## config.mk

```make
export PLATFORM = asap7
export DESIGN_NAME = usb_tx_serializer
export DESIGN_NICKNAME = d
export VERILOG_FILES = /design/src/rtl/usb_tx_serializer.sv
export SDC_FILE = /design/constraint.sdc
export NUM_CORES = 1
export LEC_CHECK = 0
export BUFFER_PORTS_ARGS = -buffer_cell BUFx2_ASAP7_75t_R
export CAP_MARGIN = 30
export CORE_MARGIN = 1
export CORE_UTILIZATION = 55
export CORNER = BC
export CTS_BUF_LIST = BUFx4_ASAP7_75t_R BUFx8_ASAP7_75t_R BUFx16f_ASAP7_75t_R
export DETAILED_ROUTE_END_ITERATION = 10
export MAX_ROUTING_LAYER = M5
export PLACE_DENSITY = 0.75
export SKIP_CTS_REPAIR_TIMING = 1
export SLEW_MARGIN = 15
export SYNTH_ARGS = -nofsm -noshare
export SYNTH_HDL_FRONTEND = slang
export SYNTH_SLANG_ARGS = --single-unit
export TNS_END_PERCENT = 100
```

## constraint.sdc

```tcl
# times in ps, capacitances in fF
create_clock -name useClk -period 309 [get_ports useClk]
set_input_delay 15.45 -clock useClk [delete_from_list [all_inputs] [get_ports useClk]]
set_output_delay 15.45 -clock useClk [all_outputs]
set_load 1 [all_outputs]
```

## src/rtl/usb_tx_serializer.sv

```systemverilog
// USB transmit serializer: SYNC, PID, payload, optional CRC16, bit stuffing and
// the EOP request sequence, advancing one NRZ bit per bit_strobe.
module usb_tx_serializer #(
  parameter int unsigned STUFF_LEN = 6,
  parameter logic [7:0]  SYNC_BYTE = 8'h80
) (
  input  logic       useClk,
  input  logic       reset,
  input  logic       bit_strobe,
  input  logic [7:0] in_data,
  input  logic       in_valid,
  input  logic       in_last,
  output logic       in_ready,
  output logic       tx_bit,
  output logic       tx_oe,
  output logic       tx_eop,
  output logic       busy,
  output logic       underrun
);
  localparam int unsigned   CW        = $clog2(STUFF_LEN + 1);
  localparam logic [CW-1:0] STUFF_MAX = CW'(STUFF_LEN);

  typedef enum logic [2:0] {S_IDLE, S_SYNC, S_PID, S_DATA, S_CRC, S_EOP} state_t;

  state_t        r_state, w_state_nxt;
  logic [7:0]    r_shift, w_shift_nxt;
  logic [3:0]    r_idx, w_idx_nxt;
  logic          r_last, w_last_nxt;
  logic          r_crc_en, w_crc_en_nxt;
  logic [15:0]   r_crc, w_crc_nxt;
  logic [CW-1:0] r_stuff, w_stuff_nxt;
  logic [1:0]    r_eop_cnt, w_eop_cnt_nxt;
  logic          r_tx_bit, w_tx_bit_nxt;
  logic          r_tx_oe, w_tx_oe_nxt;
  logic          r_tx_eop, w_tx_eop_nxt;
  logic          r_underrun, w_underrun_nxt;
  logic          r_buf_full, r_buf_last;
  logic [7:0]    r_buf_data;
  logic          w_consume, w_stuff_due, w_src_bit;
  logic [15:0]   w_crc_step;

  assign w_stuff_due = (r_stuff == STUFF_MAX);
  // CRC is held reflected so the inverted remainder goes out LSB first
  assign w_src_bit   = (r_state == S_CRC) ? ~r_crc[r_idx] : r_shift[r_idx[2:0]];
  assign w_crc_step  = {1'b0, r_crc[15:1]} ^ ((r_crc[0] ^ w_src_bit) ? 16'hA001 : 16'h0000);

  always_comb begin
    w_state_nxt    = r_state;
    w_shift_nxt    = r_shift;
    w_idx_nxt      = r_idx;
    w_last_nxt     = r_last;
    w_crc_en_nxt   = r_crc_en;
    w_crc_nxt      = r_crc;
    w_stuff_nxt    = r_stuff;
    w_eop_cnt_nxt  = r_eop_cnt;
    w_tx_bit_nxt   = r_tx_bit;
    w_tx_oe_nxt    = r_tx_oe;
    w_tx_eop_nxt   = r_tx_eop;
    w_underrun_nxt = 1'b0;
    w_consume      = 1'b0;
    if (bit_strobe) begin
      case (r_state)
        S_IDLE: if (r_buf_full) begin
          w_state_nxt  = S_SYNC;
          w_shift_nxt  = SYNC_BYTE;
          w_idx_nxt    = 4'd1;
          w_tx_bit_nxt = SYNC_BYTE[0];
          w_tx_oe_nxt  = 1'b1;
          w_crc_nxt    = 16'hFFFF;
          w_stuff_nxt  = CW'(SYNC_BYTE[0]);
        end
        S_SYNC, S_PID, S_DATA, S_CRC: begin
          if (w_stuff_due) begin
            w_tx_bit_nxt = 1'b0;
            w_stuff_nxt  = '0;
          end else begin
            w_tx_bit_nxt = w_src_bit;
            w_stuff_nxt  = w_src_bit ? r_stuff + 1'b1 : '0;
            w_idx_nxt    = r_idx + 4'd1;
            if (r_state == S_DATA) w_crc_nxt = w_crc_step;
            if (r_state == S_CRC) begin
              if (r_idx == 4'd15) begin
                w_state_nxt   = S_EOP;
                w_eop_cnt_nxt = '0;
              end
            end else if (r_idx == 4'd7) begin
              w_idx_nxt = '0;
              // The PID is still parked in the buffer during SYNC
              if (r_state == S_SYNC || (!r_last && r_buf_full)) begin
                w_shift_nxt = r_buf_data;
                w_last_nxt  = r_buf_last;
                w_consume   = 1'b1;
                w_state_nxt = (r_state == S_SYNC) ? S_PID : S_DATA;
                if (r_state == S_SYNC) w_crc_en_nxt = &r_buf_data[1:0];
              end else if (r_last) begin
                w_state_nxt   = r_crc_en ? S_CRC : S_EOP;
                w_eop_cnt_nxt = '0;
              end else begin
                w_underrun_nxt = 1'b1;
                w_state_nxt    = S_EOP;
                w_eop_cnt_nxt  = '0;
              end
            end
          end
        end
        S_EOP: begin
          if (w_stuff_due) begin
            w_tx_bit_nxt = 1'b0;
            w_stuff_nxt  = '0;
          end else if (r_eop_cnt != 2'd3) begin
            w_tx_bit_nxt  = 1'b0;
            w_tx_eop_nxt  = 1'b1;
            w_stuff_nxt   = '0;
            w_eop_cnt_nxt = r_eop_cnt + 2'd1;
          end else begin
            w_tx_bit_nxt = 1'b1;
            w_tx_oe_nxt  = 1'b0;
            w_tx_eop_nxt = 1'b0;
            w_state_nxt  = S_IDLE;
          end
        end
        default: w_state_nxt = S_IDLE;
      endcase
    end
  end

  always_ff @(posedge useClk) begin
    if (reset) begin
      r_state    <= S_IDLE;
      r_shift    <= '0;
      r_idx      <= '0;
      r_last     <= 1'b0;
      r_crc_en   <= 1'b0;
      r_crc      <= 16'hFFFF;
      r_stuff    <= '0;
      r_eop_cnt  <= '0;
      r_tx_bit   <= 1'b1;
      r_tx_oe    <= 1'b0;
      r_tx_eop   <= 1'b0;
      r_underrun <= 1'b0;
    end else begin
      r_state    <= w_state_nxt;
      r_shift    <= w_shift_nxt;
      r_idx      <= w_idx_nxt;
      r_last     <= w_last_nxt;
      r_crc_en   <= w_crc_en_nxt;
      r_crc      <= w_crc_nxt;
      r_stuff    <= w_stuff_nxt;
      r_eop_cnt  <= w_eop_cnt_nxt;
      r_tx_bit   <= w_tx_bit_nxt;
      r_tx_oe    <= w_tx_oe_nxt;
      r_tx_eop   <= w_tx_eop_nxt;
      r_underrun <= w_underrun_nxt;
    end
  end

  always_ff @(posedge useClk) begin
    if (reset) begin
      r_buf_full <= 1'b0;
      r_buf_data <= '0;
      r_buf_last <= 1'b0;
    end else if (w_consume) begin
      r_buf_full <= 1'b0;
    end else if (in_valid && !r_buf_full) begin
      r_buf_full <= 1'b1;
      r_buf_data <= in_data;
      r_buf_last <= in_last;
    end
  end

  assign in_ready = !r_buf_full;
  assign tx_bit   = r_tx_bit;
  assign tx_oe    = r_tx_oe;
  assign tx_eop   = r_tx_eop;
  assign underrun = r_underrun;
  assign busy     = (r_state != S_IDLE) || r_buf_full;
endmodule

```

## asap7_excerpts/config.mk

```make
# From asap7/config.mk (excerpt)
# A value set with ?= is a default, which the design's own settings replace.
export DONT_USE_CELLS          = *x1p*_ASAP7* *xp*_ASAP7*
export DONT_USE_CELLS          += SDF* ICG*
export MIN_ROUTING_LAYER       ?= M2
export MIN_CLK_ROUTING_LAYER   ?= M4
export MAX_ROUTING_LAYER       ?= M7
```

## asap7_excerpts/tech.lef

```lef
# From asap7/lef/asap7_tech_1x_201209.lef (excerpt)
LAYER M2
  TYPE ROUTING ;
  DIRECTION HORIZONTAL ;
  WIDTH 0.018 ;
  PITCH 0.045 0.036 ;
END M2
LAYER M3
  TYPE ROUTING ;
  DIRECTION VERTICAL ;
  PITCH 0.036 ;
  WIDTH 0.018 ;
END M3
LAYER M4
  TYPE ROUTING ;
  DIRECTION HORIZONTAL ;
  PITCH 0.048 ;
  WIDTH 0.024 ;
END M4
LAYER M5
  TYPE ROUTING ;
  DIRECTION VERTICAL ;
  PITCH 0.048 ;
  WIDTH 0.024 ;
END M5
LAYER M6
  TYPE ROUTING ;
  DIRECTION HORIZONTAL ;
  PITCH 0.064 ;
  WIDTH 0.032 ;
END M6
LAYER M7
  TYPE ROUTING ;
  DIRECTION VERTICAL ;
  PITCH 0.064 ;
  WIDTH 0.032 ;
  TYPE ROUTING ;
  DIRECTION VERTICAL ;
END M7
# From asap7/lef/asap7sc7p5t_28_R_1x_220121a.lef (excerpt)
SITE asap7sc7p5t
  CLASS CORE ;
  SIZE 0.054 BY 0.270 ;
END asap7sc7p5t
```

## asap7_excerpts/setRC.tcl

```tcl
# From asap7/setRC.tcl (excerpt)
# kohm/um and fF/um, for estimates until the routed wires are extracted.
set_layer_rc -layer M2 -resistance 4.62311E-02 -capacitance 1.84542E-01
set_layer_rc -layer M3 -resistance 3.63251E-02 -capacitance 1.53955E-01
set_layer_rc -layer M4 -resistance 2.03083E-02 -capacitance 1.89434E-01
set_layer_rc -layer M5 -resistance 1.93005E-02 -capacitance 1.71593E-01
set_layer_rc -layer M6 -resistance 1.18619E-02 -capacitance 1.76146E-01
set_layer_rc -layer M7 -resistance 1.25311E-02 -capacitance 1.47030E-01
set_wire_rc -signal -resistance 3.23151E-02 -capacitance 1.73323E-01
set_wire_rc -clock -resistance 5.13971E-02 -capacitance 1.44549E-01
```

## asap7_excerpts/cells.lib

```liberty
/* Parts of the Liberty data used for synthesis and timing (excerpt, values as in the source). It
   holds, for a selection of cell families, the type with the most instances after synthesis of the
   first run. Some cells of the worst setup path after synthesis of the first run are included. Some
   of that path's arcs have their delay table, with only the index points near the path's slews and
   loads. Further tables are examples, with their first few index points only. All files have the
   units and conditions of the first. Everything else is left out. */
/* asap7/lib/NLDM/asap7sc7p5t_AO_RVT_FF_nldm_211120.lib.gz */
library (asap7sc7p5t_AO_RVT_FF_nldm_211120) {
  delay_model : table_lookup;
  capacitive_load_unit (1,ff);
  leakage_power_unit : "1pW";
  time_unit : "1ps";
  voltage_unit : "1V";
  input_threshold_pct_fall : 50;
  input_threshold_pct_rise : 50;
  nom_temperature : 0;
  nom_voltage : 0.77;
  output_threshold_pct_fall : 50;
  output_threshold_pct_rise : 50;
  slew_lower_threshold_pct_fall : 10;
  slew_lower_threshold_pct_rise : 10;
  slew_upper_threshold_pct_fall : 90;
  slew_upper_threshold_pct_rise : 90;
  operating_conditions (PVT_0P77V_0C) {
    process : 1;
    temperature : 0;
    voltage : 0.77;
  }
  lu_table_template (delay_template_7x7_x1) {
    variable_1 : input_net_transition;
    variable_2 : total_output_net_capacitance;
  }
  cell (AO21x1_ASAP7_75t_R) {
    area : 0.08748;
    leakage_power () {
      value : 82.0151;
    }
    pin (Y) {
      direction : output;
      function : "(A1 * A2) + (B)";
      timing () {
        related_pin : "A2";
        timing_sense : positive_unate;
        timing_type : combinational;
        cell_fall (delay_template_7x7_x1) {
          index_1 ("20, 40");
          index_2 ("0.72, 1.44");
          values ( \
            "17.4909, 19.6835", \
            "21.1703, 23.4258" \
          );
        }
      }
    }
    pin (A1) {
      direction : input;
      capacitance : 0.620008;
    }
    pin (A2) {
      direction : input;
      capacitance : 0.634173;
    }
    pin (B) {
      direction : input;
      capacitance : 0.634463;
    }
  }
}
/* asap7/lib/NLDM/asap7sc7p5t_INVBUF_RVT_FF_nldm_220122.lib.gz */
library (asap7sc7p5t_INVBUF_RVT_FF_nldm_211120) {
  lu_table_template (delay_template_7x7_x1) {
    variable_1 : input_net_transition;
    variable_2 : total_output_net_capacitance;
  }
  cell (INVx1_ASAP7_75t_R) {
    area : 0.04374;
    leakage_power () {
      value : 32.6162;
    }
    pin (Y) {
      direction : output;
      function : "!A";
    }
    pin (A) {
      direction : input;
      capacitance : 0.683716;
    }
  }
  cell (INVx4_ASAP7_75t_R) {
    area : 0.08748;
    pin (Y) {
      direction : output;
      function : "!A";
      timing () {
        related_pin : "A";
        timing_sense : negative_unate;
        timing_type : combinational;
        cell_rise (delay_template_7x7_x1) {
          index_1 ("10, 20");
          index_2 ("2.88, 5.76");
          values ( \
            "6.37304, 8.66203", \
            "8.36715, 11.3592" \
          );
        }
      }
    }
    pin (A) {
      direction : input;
      capacitance : 2.5933;
    }
  }
}
/* asap7/lib/NLDM/asap7sc7p5t_OA_RVT_FF_nldm_211120.lib.gz */
library (asap7sc7p5t_OA_RVT_FF_nldm_211120) {
  lu_table_template (delay_template_7x7_x1) {
    variable_1 : input_net_transition;
    variable_2 : total_output_net_capacitance;
  }
  cell (OA21x2_ASAP7_75t_R) {
    area : 0.10206;
    pin (Y) {
      direction : output;
      function : "(A1 * B) + (A2 * B)";
      timing () {
        related_pin : "A2";
        timing_sense : positive_unate;
        timing_type : combinational;
        cell_fall (delay_template_7x7_x1) {
          index_1 ("5, 10");
          index_2 ("5.76, 11.52");
          values ( \
            "23.4994, 30.7403", \
            "24.8418, 32.0861" \
          );
        }
      }
    }
    pin (A1) {
      direction : input;
      capacitance : 0.618357;
    }
    pin (A2) {
      direction : input;
      capacitance : 0.64849;
    }
    pin (B) {
      direction : input;
      capacitance : 0.636321;
    }
  }
}
/* asap7/lib/NLDM/asap7sc7p5t_SIMPLE_RVT_FF_nldm_211120.lib.gz */
library (asap7sc7p5t_SIMPLE_RVT_FF_nldm_250407) {
  lu_table_template (delay_template_7x7) {
    variable_1 : input_net_transition;
    variable_2 : total_output_net_capacitance;
  }
  power_lut_template (power_template_7x7) {
    variable_1 : input_transition_time;
    variable_2 : total_output_net_capacitance;
  }
  cell (AND3x1_ASAP7_75t_R) {
    area : 0.08748;
    cell_leakage_power : 64.4823;
    leakage_power () {
      value : 64.4823;
    }
    pin (Y) {
      direction : output;
      function : "(A * B * C)";
    }
    pin (A) {
      direction : input;
      capacitance : 0.653322;
    }
    pin (B) {
      direction : input;
      capacitance : 0.612447;
    }
    pin (C) {
      direction : input;
      capacitance : 0.645417;
    }
  }
  cell (NAND2x1_ASAP7_75t_R) {
    area : 0.08748;
    cell_leakage_power : 73.0228;
    leakage_power () {
      value : 73.0228;
    }
    pin (Y) {
      direction : output;
      function : "(!A) + (!B)";
      internal_power () {
        related_pin : "B";
        rise_power (power_template_7x7) {
          index_1 ("5, 10");
          index_2 ("0.72, 1.44, 2.88");
          values ( \
            "0.258992, 0.283162, 0.305277", \
            "0.236216, 0.257186, 0.281577" \
          );
        }
      }
    }
    pin (A) {
      direction : input;
      capacitance : 1.07898;
    }
    pin (B) {
      direction : input;
      capacitance : 1.08055;
    }
  }
  cell (NOR2x1_ASAP7_75t_R) {
    area : 0.08748;
    pin (Y) {
      direction : output;
      function : "(!A * !B)";
      timing () {
        related_pin : "B";
        timing_sense : negative_unate;
        timing_type : combinational;
        cell_rise (delay_template_7x7) {
          index_1 ("10, 20");
          index_2 ("1.44, 2.88");
          values ( \
            "9.4301, 13.2457", \
            "11.9025, 16.3684" \
          );
        }
      }
    }
    pin (A) {
      direction : input;
      capacitance : 1.08944;
    }
    pin (B) {
      direction : input;
      capacitance : 1.10419;
    }
  }
}
/* asap7/lib/NLDM/asap7sc7p5t_SEQ_RVT_FF_nldm_220123.lib */
library (asap7sc7p5t_SEQ_RVT_FF_nldm_220123) {
  lu_table_template (delay_template_7x7) {
    variable_1 : input_net_transition;
    variable_2 : total_output_net_capacitance;
  }
  power_lut_template (passive_power_template_7x1) {
    variable_1 : input_transition_time;
  }
  cell (DFFHQNx1_ASAP7_75t_R) {
    area : 0.2916;
    leakage_power () {
      value : 150.698;
    }
    pin (QN) {
      direction : output;
      function : "IQN";
      timing () {
        related_pin : "CLK";
        timing_sense : non_unate;
        timing_type : rising_edge;
        cell_fall (delay_template_7x7) {
          index_1 ("5, 10");
          index_2 ("0.72, 1.44");
          values ( \
            "32.221, 35.789", \
            "33.746, 37.3171" \
          );
        }
      }
    }
    pin (CLK) {
      direction : input;
      capacitance : 0.52201;
      internal_power () {
        when : "(!D * !QN)";
        fall_power (passive_power_template_7x1) {
          index_1 ("5, 10, 20");
          values ( \
            "0.729938, 0.724046, 0.718802" \
          );
        }
      }
    }
    pin (D) {
      direction : input;
      capacitance : 0.62135;
    }
    ff (IQN,IQNN) {
      clocked_on : "CLK";
      next_state : "!D";
    }
  }
}
```

* Use of the excerpt's cells after synthesis of the first run
** Cells by type
- DFFHQNx1 :: count 52, area 15.163 um2
- NAND2x1 :: count 44, area 3.849 um2
- AO21x1 :: count 38, area 3.324 um2
- AND3x1 :: count 26, area 2.274 um2
- INVx1 :: count 25, area 1.094 um2
- OA21x2 :: count 14, area 1.429 um2
- NOR2x1 :: count 14, area 1.225 um2
- INVx4 :: count 1, area 0.087 um2
- other types (30) :: count 112, area 12.539 um2
- all cells :: count 326, area 40.984 um2

* Worst setup path after synthesis of the first run, arc by arc
No wires, ideal clock.
** Start of the path
- Path type :: register to register
- Launch clock arrival :: 0.0 ps
** Arcs
- DFFHQNx1 :: timing arc CLK->QN, edges rise->fall, input transition 0.0 ps, fanout 1, output load 1.33 fF, cell delay 33.7 ps, output arrival 33.7 ps
- BUFx6f :: timing arc A->Y, edges fall->fall, input transition 16.7 ps, fanout 9, output load 9.66 fF, cell delay 18.9 ps, output arrival 52.6 ps
- INVx4 :: timing arc A->Y, edges fall->rise, input transition 11.8 ps, fanout 5, output load 3.14 fF, cell delay 6.9 ps, output arrival 59.6 ps
- BUFx2 :: timing arc A->Y, edges rise->rise, input transition 8.1 ps, fanout 10, output load 6.18 fF, cell delay 20.8 ps, output arrival 80.3 ps
- AO21x1 :: timing arc A2->Y, edges rise->rise, input transition 21.2 ps, fanout 1, output load 0.92 fF, cell delay 16.8 ps, output arrival 97.1 ps
- AOI221x1 :: timing arc A2->Y, edges rise->fall, input transition 9.3 ps, fanout 1, output load 0.63 fF, cell delay 12.7 ps, output arrival 109.8 ps
- AO21x1 :: timing arc A2->Y, edges fall->fall, input transition 22.0 ps, fanout 1, output load 0.65 fF, cell delay 17.6 ps, output arrival 127.4 ps
- OA21x2 :: timing arc A2->Y, edges fall->fall, input transition 7.2 ps, fanout 4, output load 6.16 fF, cell delay 24.6 ps, output arrival 152.0 ps
- NOR2x1 :: timing arc B->Y, edges fall->rise, input transition 19.5 ps, fanout 3, output load 1.78 fF, cell delay 12.8 ps, output arrival 164.9 ps
- AND5x1 :: timing arc D->Y, edges rise->rise, input transition 16.8 ps, fanout 1, output load 0.65 fF, cell delay 30.5 ps, output arrival 195.3 ps
- OR3x2 :: timing arc A->Y, edges rise->rise, input transition 12.3 ps, fanout 1, output load 0.62 fF, cell delay 12.4 ps, output arrival 207.7 ps
** End of the path
- Arrival :: 207.7 ps
- Required time :: 294.1 ps
- Slack :: 86.4 ps

==> out/metrics.cfg, run 1 <==
[worst_setup_path]
worst_setup_path_start_kind=register
regToRegSetupSlack_ps=54
critical_path_arrival_ps=292
worst_r2r_startpoint=r_idx[0]$_SDFFE_PP0P_
r2r_cells=8
critical_path_class=register to register
regToRegEndpoint=r_stuff[2]$_SDFFE_PP0P_
crit_path_end_kind=register
cp.required_ps=346
cp_max_fo=18

[floorplan]
fp.dieW_um=10.6
ios=19
height_of_the_die_um=10.6
floorplan.initialDensity_pct=57.0
die_area_um2=113
core_region_area_um2=71.9
placementRows=31

[power_and_ir_drop]
ir_worst_vdd_uv=2420
p_total_uw=507
leakage_nw=29.4
power_per_cell_area_nw_per_um2=11300

[grt]
maximum_number_of_pins_on_one_net_before_global_route_repair=24
gr-usage-all-layers_pct=10.1
grt_overflow=0
global_route_wire_length_before_repair_um=1150
grt_pass1_vias=2635

[timing]
report.final.setup_viol=0
slew_violations=0
final.hold.worst_slack_ps=0.328
maxSlewHeadroom_pct=64.5
timing.final.crit_period_ps=255
max_freq_mhz=3920
hold_viol_final=0
rsz0062_at_grt=no
period_share_pct=82.6
tns_ps=0
worstMarginPinSlew_ps=113
final.setup_skew_ps=3.94

[clock_tree]
root_buffer=BUFx4_ASAP7_75t_R
htreeDepth=2
max-clock-path-buffers=2
clock_insertion_delay_at_the_later_pin_of_the_skew_report_ps=45
tritoncts.num_buffers=5
cts_sinks=52
tritoncts_clock_tree=built
cts.reportedPaths.clkPinSlew_ps=23

[synth]
synth.ff_latch_count=52
synth_top_cell_area_share_pct=37.0
mappedNetlistNets=339
sequential_to_total_area_share_from_yosys_stat_pct=37.0
synthDominantAreaCellType=DFFHQNx1_ASAP7_75t_R
yosys-top-cells-area=DFFHQNx1_ASAP7_75t_R (37%), NAND2x1_ASAP7_75t_R (9.4%), AO21x1_ASAP7_75t_R (8.1%)
synth_warnings=1
netlist_instances=326
mappedNetlistArea_um2=41.0
synthesis.area_per_instance_um2=0.126
ys_types=38

[place]
io_buffers=18
globalplace.congestion=0.633
place.detailed.hpwl_um=488

[layout]
flow.area_growth_from_synthesis_pct=9.32
mostFrequentLayoutCells=DFFHQNx1_ASAP7_75t_R (52), NAND2x1_ASAP7_75t_R (44), AO21x1_ASAP7_75t_R (38)
finalNetCount=365
diodes=0
drive_gt1_share_pct=31.2
utilization_pct=62.3
fillers=389
commonest_non_fill_non_tap_cell_in_the_layout=DFFHQNx1_ASAP7_75t_R

[detailed_routing]
dr_wl_m3_um=343
drt_iter0_markers=69
dr_drc_count=0
via_per_inst=6.75
m2_length_um=294
drt-pass1-iter-count=2
ant_nets=0
wl_per_cell_um=1.69
via_count=2801
route.final.wire_length_um=701
routed_m4_length_um=45

[run_status]
run_status=finished clean

[min_path]
timing.hold.worst.start=in_data[1]
min_delay_path_depth=3
holdCritPathClass=input pin to register
min_delay_worst_endpoint=r_buf_data[1]$_SDFFE_PP0P_

[job]
max_cap_violation_count=0

[report_power, final]
| part | switching [mW] | internal [mW] |
|---|---|---|
| clock network | 0.0814 | 0.0699 |
| registers | 0.0104 | 0.262 |
| logic | 0.0453 | 0.0377 |
| total | 0.137 | 0.369 |
[synthesized netlist by cell type (all sizes together)]
cell type and number:
AND2 17, AND3 27, AND4 2, AND5 3, AO21 38, AO22 3
AO221 2, AOI21 5, AOI211 2, AOI22 1, AOI221 1, BUF 17
DFFHQN 52, INV 27, MAJ 1, NAND2 45, NAND3 1, NOR2 14
NOR3 1, OA21 14, OA211 18, OAI21 5, OR2 5, OR3 17
OR4 1, XNOR2 7
[worst max-delay path: stages (launching register included)]
cell,delay (ps)
DFFHQNx1_ASAP7_75t_R,79
INVx4_ASAP7_75t_R,28
AO21x1_ASAP7_75t_R,21
AOI221x1_ASAP7_75t_R,13
AO21x1_ASAP7_75t_R,18
OA21x2_ASAP7_75t_R,25
NOR2x1_ASAP7_75t_R,15
AND5x1_ASAP7_75t_R,31
OR3x2_ASAP7_75t_R,13
[routing by layer]
metal  part of all wire [%]  track usage (%)
M2                       42             18.2
M6                        0                -
M4                      6.4             1.88
M3                       49             15.6
M5                      2.4             2.10
M7                        0                -
[flip-flops by register name, summed over array words and instances, names as in the netlist]
| name | flops |
|---|---|
| r_crc | 16 |
| r_buf_data | 8 |
| r_shift | 8 |
| r_idx | 4 |
| r_state | 3 |
| r_stuff | 3 |
| r_eop_cnt | 2 |
| r_buf_full | 1 |
| r_buf_last | 1 |
| r_crc_en | 1 |
| r_last | 1 |
| tx_bit | 1 |
| tx_eop | 1 |
| tx_oe | 1 |
| underrun | 1 |
[through the flow]
stage / instances / setup slack, ps / instance area [um2]
final: 415 / 53.9 / 44.8
after global routing: 415 / 47.9 / 44.8
after CTS: 400 / 57.8 / 43.7
after detailed placement: 392 / 54.4 / 42.8
after global placement: 392 / 57.4 / 42.8
after floorplan: 326 / 86.4 / 41.0
[worst max-delay path by stage]
stage,startpoint,to,depth (start not counted)
after floorplan,r_idx[0]$_SDFFE_PP0P_,r_stuff[2]$_SDFFE_PP0P_,10
after global placement,r_idx[0]$_SDFFE_PP0P_,r_stuff[2]$_SDFFE_PP0P_,8
after detailed placement,r_idx[0]$_SDFFE_PP0P_,r_buf_data[6]$_SDFFE_PP0P_,7
after CTS,r_idx[0]$_SDFFE_PP0P_,r_stuff[2]$_SDFFE_PP0P_,8
after global routing,r_idx[0]$_SDFFE_PP0P_,r_buf_data[7]$_SDFFE_PP0P_,7
final,r_idx[0]$_SDFFE_PP0P_,r_stuff[2]$_SDFFE_PP0P_,8
[cell type report]
| type | count | area (um2) | share of cell area [%] |
|---|---|---|---|
| clock buffers | 7 | 0.860 | 1.92 |
| flip-flops and latches | 52 | 15.2 | 33.8 |
| multi-input cells | 230 | 23.0 | 51.3 |
| inverters | 27 | 1.24 | 2.77 |
| clock inverters | 1 | 0.0729 | 0.163 |
| well taps | 62 | 1.81 | 4.04 |
| repair buffers | 36 | 2.67 | 5.96 |
[logic make-up (layout without fill, tap and decap cells)]
kind of cell	Yosys count	after routing	share of synthesized area [%]
AO/OA/AOI/OAI	89	89	22.9
XOR/XNOR	7	7	2.85
adder cells (fa/ha/maj)	1	1	0.320
buffers and inverters	44	71	6.90
flip-flops	52	52	37.0
AND/OR/NAND/NOR	133	133	30.0
Note: power is estimated with default switching activity, not from simulation.
==> run 2: changes to the inputs <==
--- a/config.mk
+++ b/config.mk
@@ -5,6 +5,7 @@
 export SDC_FILE = /design/constraint.sdc
 export NUM_CORES = 1
 export LEC_CHECK = 0
+export ABC_AREA = 1
 export BUFFER_PORTS_ARGS = -buffer_cell BUFx2_ASAP7_75t_R
 export CAP_MARGIN = 30
 export CORE_MARGIN = 1
==> constraint.sdc (replaced) <==
# times in ps, capacitances in fF
create_clock -name useClk -period 265 [get_ports useClk]
set_input_delay 13.25 -clock useClk [delete_from_list [all_inputs] [get_ports useClk]]
set_output_delay 13.25 -clock useClk [all_outputs]
set_load 1 [all_outputs]
==> run 2 against run 1 <==
Clock skew is 0.16 ps lower; clock-buffer cell count stayed put; register-to-register slack worse by 33 ps; design area is 13% higher; hold slack better by 1.9 ps; critical path depth is 2 higher; global-route usage hardly changed; power is 73% higher; sequential share of layout area is 4.0 points lower; via count is 7.9% higher; setup slack worse by 33 ps; largest cell class unchanged.
==> out/metrics.cfg, run 2 <==
[worst_setup_path]
r2r_cells=10
worst_setup_path_start_kind=register
cp.required_ps=298
critical-path-max-stage-delay_ps=60
critical_path_arrival_ps=278
worst_r2r_startpoint=r_idx[0]$_SDFFE_PP0P_
crit_slowest_cell=DFFHQNx1_ASAP7_75t_R
crit_path_end_kind=register
cp_cell_sequence=INVx2 > NOR2x1 > NAND2x1 > NAND2x1 > OAI21x1 > NOR2x1 > OAI21x1 > AND3x1 > AOI21x1 > AOI211x1
critical_path_class=register to register
regToRegEndpoint=r_stuff[0]$_SDFFE_PP0P_
cp_max_fo=10
critical_path_buf_inv_count=1
worstSetupStartpoint=r_idx[0]$_SDFFE_PP0P_
critical-path-top-delay-family=simple AND/OR/NAND/NOR gates
regToRegSetupSlack_ps=21
cp.depth=10

[synth]
mappedNetlistNets=376
synthesis.area_per_instance_um2=0.126
sequential_to_total_area_share_from_yosys_stat_pct=33.2
yosys-top-cells-area=DFFHQNx1_ASAP7_75t_R (33%), NAND2x1_ASAP7_75t_R (7.5%), OA21x2_ASAP7_75t_R (6.9%)
synthFlopType=DFFHQNx1_ASAP7_75t_R
synthDominantAreaCellType=DFFHQNx1_ASAP7_75t_R
mappedNetlistArea_um2=45.7
synth.top_cells.by_count=DFFHQNx1_ASAP7_75t_R (52), INVx1_ASAP7_75t_R (42), NAND2x1_ASAP7_75t_R (39), OA21x2_ASAP7_75t_R (31), AO21x1_ASAP7_75t_R (28)
postSynth.asyncResetShare_pct=0
ys_types=30
synth_top_cell_area_share_pct=33.2
synth_most_common_cell=DFFHQNx1_ASAP7_75t_R
synth_warnings=1
synth.ff_latch_count=52
netlist_instances=363

[grt]
gr-usage-all-layers_pct=10.1
fraction_of_m3_tracks_used_by_global_routing_pct=16.1
grtUsagem2_pct=18.3
grt_overflow=0
gr-max-usage-layer=M2
global_route_wire_length_before_repair_um=1270
gr-usage-m4_pct=1.76
maximum_number_of_pins_on_one_net_before_global_route_repair=23
grt_pass1_vias=2858

[timing]
max_freq_mhz=4090
rsz0062_at_grt=no
tns_ps=0
report.final.setup_viol=0
period_share_pct=92.2
hold_viol_final=0
worstMarginPinSlew_ps=105
final.setup_skew_ps=3.77
maxSlewHeadroom_pct=67.3
timing.final.crit_period_ps=244
slew_violations=0

[layout]
drive_gt1_share_pct=37.3
fillers=433
diodes=0
top_register=r_crc
flip_flop_count_of_the_largest_register_all_copies_and_words_added=16
final_cells=471
finalNetCount=417
flow.area_growth_from_synthesis_pct=11.2
mostFrequentLayoutCells=DFFHQNx1_ASAP7_75t_R (52), INVx1_ASAP7_75t_R (42), NAND2x1_ASAP7_75t_R (39)
commonest_non_fill_non_tap_cell_in_the_layout=DFFHQNx1_ASAP7_75t_R
largest_registers=r_crc: 16 flops, r_buf_data: 8 flops, r_shift: 8 flops

[job]
max_cap_violation_count=0

[floorplan]
height_of_the_die_um=11.1
placementRows=33
floorplan.initialDensity_pct=56.5
fp.dieW_um=11.1
die_area_um2=123
core_region_area_um2=80.8
ios=19

[run_status]
run_status=finished clean

[power_and_ir_drop]
power_per_cell_area_nw_per_um2=17300
ir_worst_vdd_uv=4760
leakage_nw=31.6

[place]
place.detailed.hpwl_um=563
placed_cells=443
globalplace.congestion=0.589
io_buffers=18

[detailed_routing]
via_per_inst=6.42
route.final.wire_length_um=765
wl_per_cell_um=1.62
via_count=3023
drt_iter0_markers=57
dr_drc_count=0
ant_nets=0
drt-pass1-iter-count=3

[clock_tree]
clock_insertion_delay_at_the_later_pin_of_the_skew_report_ps=45
cts_sinks=52
tritoncts_clock_tree=built
max-clock-path-buffers=2
htreeDepth=2
root_buffer=BUFx4_ASAP7_75t_R
tritoncts.num_buffers=5
cts.reportedPaths.clkPinSlew_ps=24

[min_path]
min_delay_worst_endpoint=r_buf_full$_SDFFE_PP0P_
holdCritPathClass=input pin to register
min_delay_path_depth=3
timing.hold.worst.start=in_valid

-- run 2: cell count changes after synthesis, moves of 7 or more --
| cell | change |
|---|---|
| OR3x1_ASAP7_75t_R | -14 |
| NAND2x2_ASAP7_75t_R | +9 |
| INVx1_ASAP7_75t_R | +17 |
| OAI21x1_ASAP7_75t_R | +21 |
| AND3x1_ASAP7_75t_R | -18 |
| AOI211x1_ASAP7_75t_R | +10 |
| AOI21x1_ASAP7_75t_R | +16 |
| AO21x1_ASAP7_75t_R | -10 |
| NOR2x1_ASAP7_75t_R | +7 |
| OA21x2_ASAP7_75t_R | +17 |
-- run 2: area by class of cell --
cell class	count	area, um2	area share [%]
clock buffers	7	0.933	1.84
clock inverters	1	0.102	0.201
inverters	51	2.48	4.88
multi-input cells	244	26.4	51.9
flip-flops and latches	52	15.2	29.8
well taps	66	1.92	3.79
repair buffers	50	3.82	7.52
-- run 2: layer usage --
layer,wire length [um],vias to the layer above
M2,319,1642
M7,0,-
M4,38,15
M3,396,84
M1,-,1282
M6,0,0
M5,11,0
-- run 2: worst register-to-register path, delay by kind of cell (launching register included) --
family / cells / stage delay (ps)
buf+inv: 1 / 34
flops: 1 / 60
simple gates: 5 / 82
compound gates: 4 / 57
-- run 2: power breakdown --
group          total [mW]  switching, mW  leakage [nW]  internal [mW]
clock               0.194          0.103         0.864         0.0916
combinational       0.308          0.172          22.8          0.135
sequential          0.376         0.0330          7.92          0.343
-- run 2: per-stage QoR --
step	setup slack [ps]	power (mW)	hold slack, ps	cell area (um2)	util (%)
2_1_floorplan	29.1	0.660	18.1	45.7	-
3_3_place_gp	27.6	0.687	35.6	48.3	59.8
3_5_place_dp	24.5	0.690	35.8	48.3	59.8
4_1_cts	21.5	0.875	-14.1	49.4	61.1
5_1_grt	10.5	0.903	0.513	50.8	62.9
6_report	20.6	0.878	2.28	50.8	62.9
-- run 2: cell families (layout without fill, tap and decap cells) --
logic type             after synthesis  count (layout)  share of synthesized area (%)
DFF                                 52              52                           33.2
and+or+nand+nor                    110             110                           24.8
buffers and inverters               67             109                           9.03
AOI/OAI and AO/OA                  134             134                           33.0
-- run 2: worst max path at each step --
stage | end | slack, ps
2_1_floorplan | r_crc[1]$_SDFFE_PP1P_ | 29
3_3_place_gp | r_crc[10]$_SDFFE_PP1P_ | 28
3_5_place_dp | r_crc[12]$_SDFFE_PP1P_ | 24
4_1_cts | r_stuff[0]$_SDFFE_PP0P_ | 21
5_1_grt | r_stuff[0]$_SDFFE_PP0P_ | 11
6_report | r_stuff[0]$_SDFFE_PP0P_ | 21
==> run 3: changes to the inputs <==
--- a/config.mk
+++ b/config.mk
@@ -13,6 +13,7 @@
 export CORNER = BC
 export CTS_BUF_LIST = BUFx4_ASAP7_75t_R BUFx8_ASAP7_75t_R BUFx16f_ASAP7_75t_R
 export DETAILED_ROUTE_END_ITERATION = 10
+export HOLD_SLACK_MARGIN = 10.0
 export MAX_ROUTING_LAYER = M5
 export PLACE_DENSITY = 0.75
 export SKIP_CTS_REPAIR_TIMING = 1
==> run 3 against run 2 <==
Clock skew up 0.39 ps; critical path type unchanged; highest routed layer unchanged; largest cell class unchanged; critical endpoint is now r_buf_data[2]$_SDFFE_PP0P_; sequential share of layout area down 0.46 points; sequential power about the same; core utilization up 0.99 points; power up 0.51%.
==> out/metrics.cfg, run 3 (same netlist as run 2, synthesis figures left out) <==
[run_status]
run_status=finished clean

[clock_tree]
tritoncts.num_buffers=5
tritoncts_clock_tree=built
clock_insertion_delay_at_the_later_pin_of_the_skew_report_ps=46
htreeDepth=2
cts.reportedPaths.clkPinSlew_ps=24
max-clock-path-buffers=2
cts_sinks=52
root_buffer=BUFx4_ASAP7_75t_R

[detailed_routing]
drt-pass1-iter-count=3
route.final.wire_length_um=777
ant_nets=0
via_count=3088
wl_per_cell_um=1.61
drt_iter0_markers=49
via_per_inst=6.41
dr_drc_count=0

[worst_setup_path]
regToRegSetupSlack_ps=14
r2r_cells=10
cp_max_fo=18
critical_path_class=register to register
critical_path_arrival_ps=298
regToRegEndpoint=r_buf_data[2]$_SDFFE_PP0P_
cp.required_ps=313
worst_setup_path_start_kind=register
crit_path_end_kind=register
worstSetupStartpoint=r_idx[0]$_SDFFE_PP0P_
endpoint_of_the_worst_setup_timing_path=r_buf_data[2]$_SDFFE_PP0P_
worst_r2r_startpoint=r_idx[0]$_SDFFE_PP0P_

[place]
globalplace.congestion=0.589
io_buffers=18
place.detailed.hpwl_um=563
placed_cells=443

[timing]
rsz0062_at_grt=no
max_freq_mhz=3980
final.setup_skew_ps=4.17
worstMarginPinSlew_ps=103
slew_violations=0
timing.final.crit_period_ps=251
tns_ps=0
report.final.setup_viol=0
hold_viol_final=0
maxSlewHeadroom_pct=67.8
period_share_pct=94.7

[layout]
fillers=422
drive_gt1_share_pct=38.9
largest_registers=r_crc: 16 flops, r_buf_data: 8 flops, r_shift: 8 flops
final_cells=482
finalNetCount=428
mostFrequentLayoutCells=DFFHQNx1_ASAP7_75t_R (52), BUFx2_ASAP7_75t_R (49), INVx1_ASAP7_75t_R (42)
commonest_non_fill_non_tap_cell_in_the_layout=DFFHQNx1_ASAP7_75t_R
flow.area_growth_from_synthesis_pct=13.0
diodes=0
flip_flop_count_of_the_largest_register_all_copies_and_words_added=16
multi_input_comb_area_um2=26.4
register_area_um2=15.2
top_register=r_crc

[floorplan]
placementRows=33
core_region_area_um2=80.8
die_area_um2=123
floorplan.initialDensity_pct=56.5
ios=19
fp.dieW_um=11.1
height_of_the_die_um=11.1

[grt]
grt_overflow=0
grt_pass1_vias=2858
global_route_wire_length_before_repair_um=1270
maximum_number_of_pins_on_one_net_before_global_route_repair=23
gr-usage-all-layers_pct=10.1

[power_and_ir_drop]
power_per_cell_area_nw_per_um2=17100
leakage_nw=32.1
ir_worst_vdd_uv=4800

[min_path]
timing.hold.worst.start=in_data[7]
holdCritPathClass=input pin to register

[job]
max_cap_violation_count=0

## run 3: cell types whose count changed in the layout (fill, tap and decap cells not counted), sizes merged
cell / change
BUF: +11
## run 3: metal layers
layer / up-vias / wire length, um / GRT usage (%)
M1: 1304 / - / -
M4: 15 / 45 / 1.76
M6: 0 / 0 / -
M3: 96 / 404 / 16.1
M7: - / 0 / -
M2: 1673 / 318 / 18.3
M5: 0 / 10 / 1.26
## run 3: how the worst min path moves through the flow
stage,to,slack (ps),cells after the start
2_1_floorplan,r_idx[0]$_SDFFE_PP0P_,18,2
3_3_place_gp,r_buf_data[3]$_SDFFE_PP0P_,36,2
3_5_place_dp,r_buf_data[0]$_SDFFE_PP0P_,36,2
4_1_cts,r_buf_data[4]$_SDFFE_PP0P_,-14,2
5_1_grt,r_buf_data[7]$_SDFFE_PP0P_,10,4
6_report,r_buf_data[7]$_SDFFE_PP0P_,10,4
## run 3: final cells by class
cell class                 count  share of cell area, %
timing repair buffer          61                   8.95
tap                           66                   3.73
multi-input combinational    244                   51.1
clock inverter                 1                  0.198
sequential                    52                   29.4
inverter                      51                   4.80
clock buffer                   7                   1.81
## run 3: worst max-delay path, cell delays in order, from the launching register on
cell,delay (ps)
DFFHQNx1_ASAP7_75t_R,60
NOR2x2_ASAP7_75t_R,24
AND3x1_ASAP7_75t_R,27
AND3x1_ASAP7_75t_R,25
INVx2_ASAP7_75t_R,10
NOR2x2_ASAP7_75t_R,12
INVx3_ASAP7_75t_R,9
NAND3x2_ASAP7_75t_R,29
NAND2x1_ASAP7_75t_R,10
OA211x2_ASAP7_75t_R,27
BUFx2_ASAP7_75t_R,14
## run 3: metrics by stage
step / worst slack [ps] / utilization, % / hold slack [ps] / power [mW] / area [um2]
2_1_floorplan: 29.1 / - / 18.1 / 0.660 / 45.7
3_3_place_gp: 27.6 / 59.8 / 35.6 / 0.687 / 48.3
3_5_place_dp: 24.5 / 59.8 / 35.8 / 0.690 / 48.3
4_1_cts: 21.5 / 61.1 / -14.1 / 0.875 / 49.4
5_1_grt: 4.95 / 63.9 / 9.94 / 0.908 / 51.6
6_report: 14.0 / 63.9 / 10.2 / 0.883 / 51.6
## run 3: power breakdown
group / switching (mW) / total [mW] / leakage [nW] / internal, mW
logic: 0.173 / 0.312 / 23.3 / 0.139
clock network: 0.103 / 0.194 / 0.864 / 0.0916
registers: 0.0330 / 0.376 / 7.92 / 0.343
total: 0.309 / 0.883 / 32.1 / 0.573
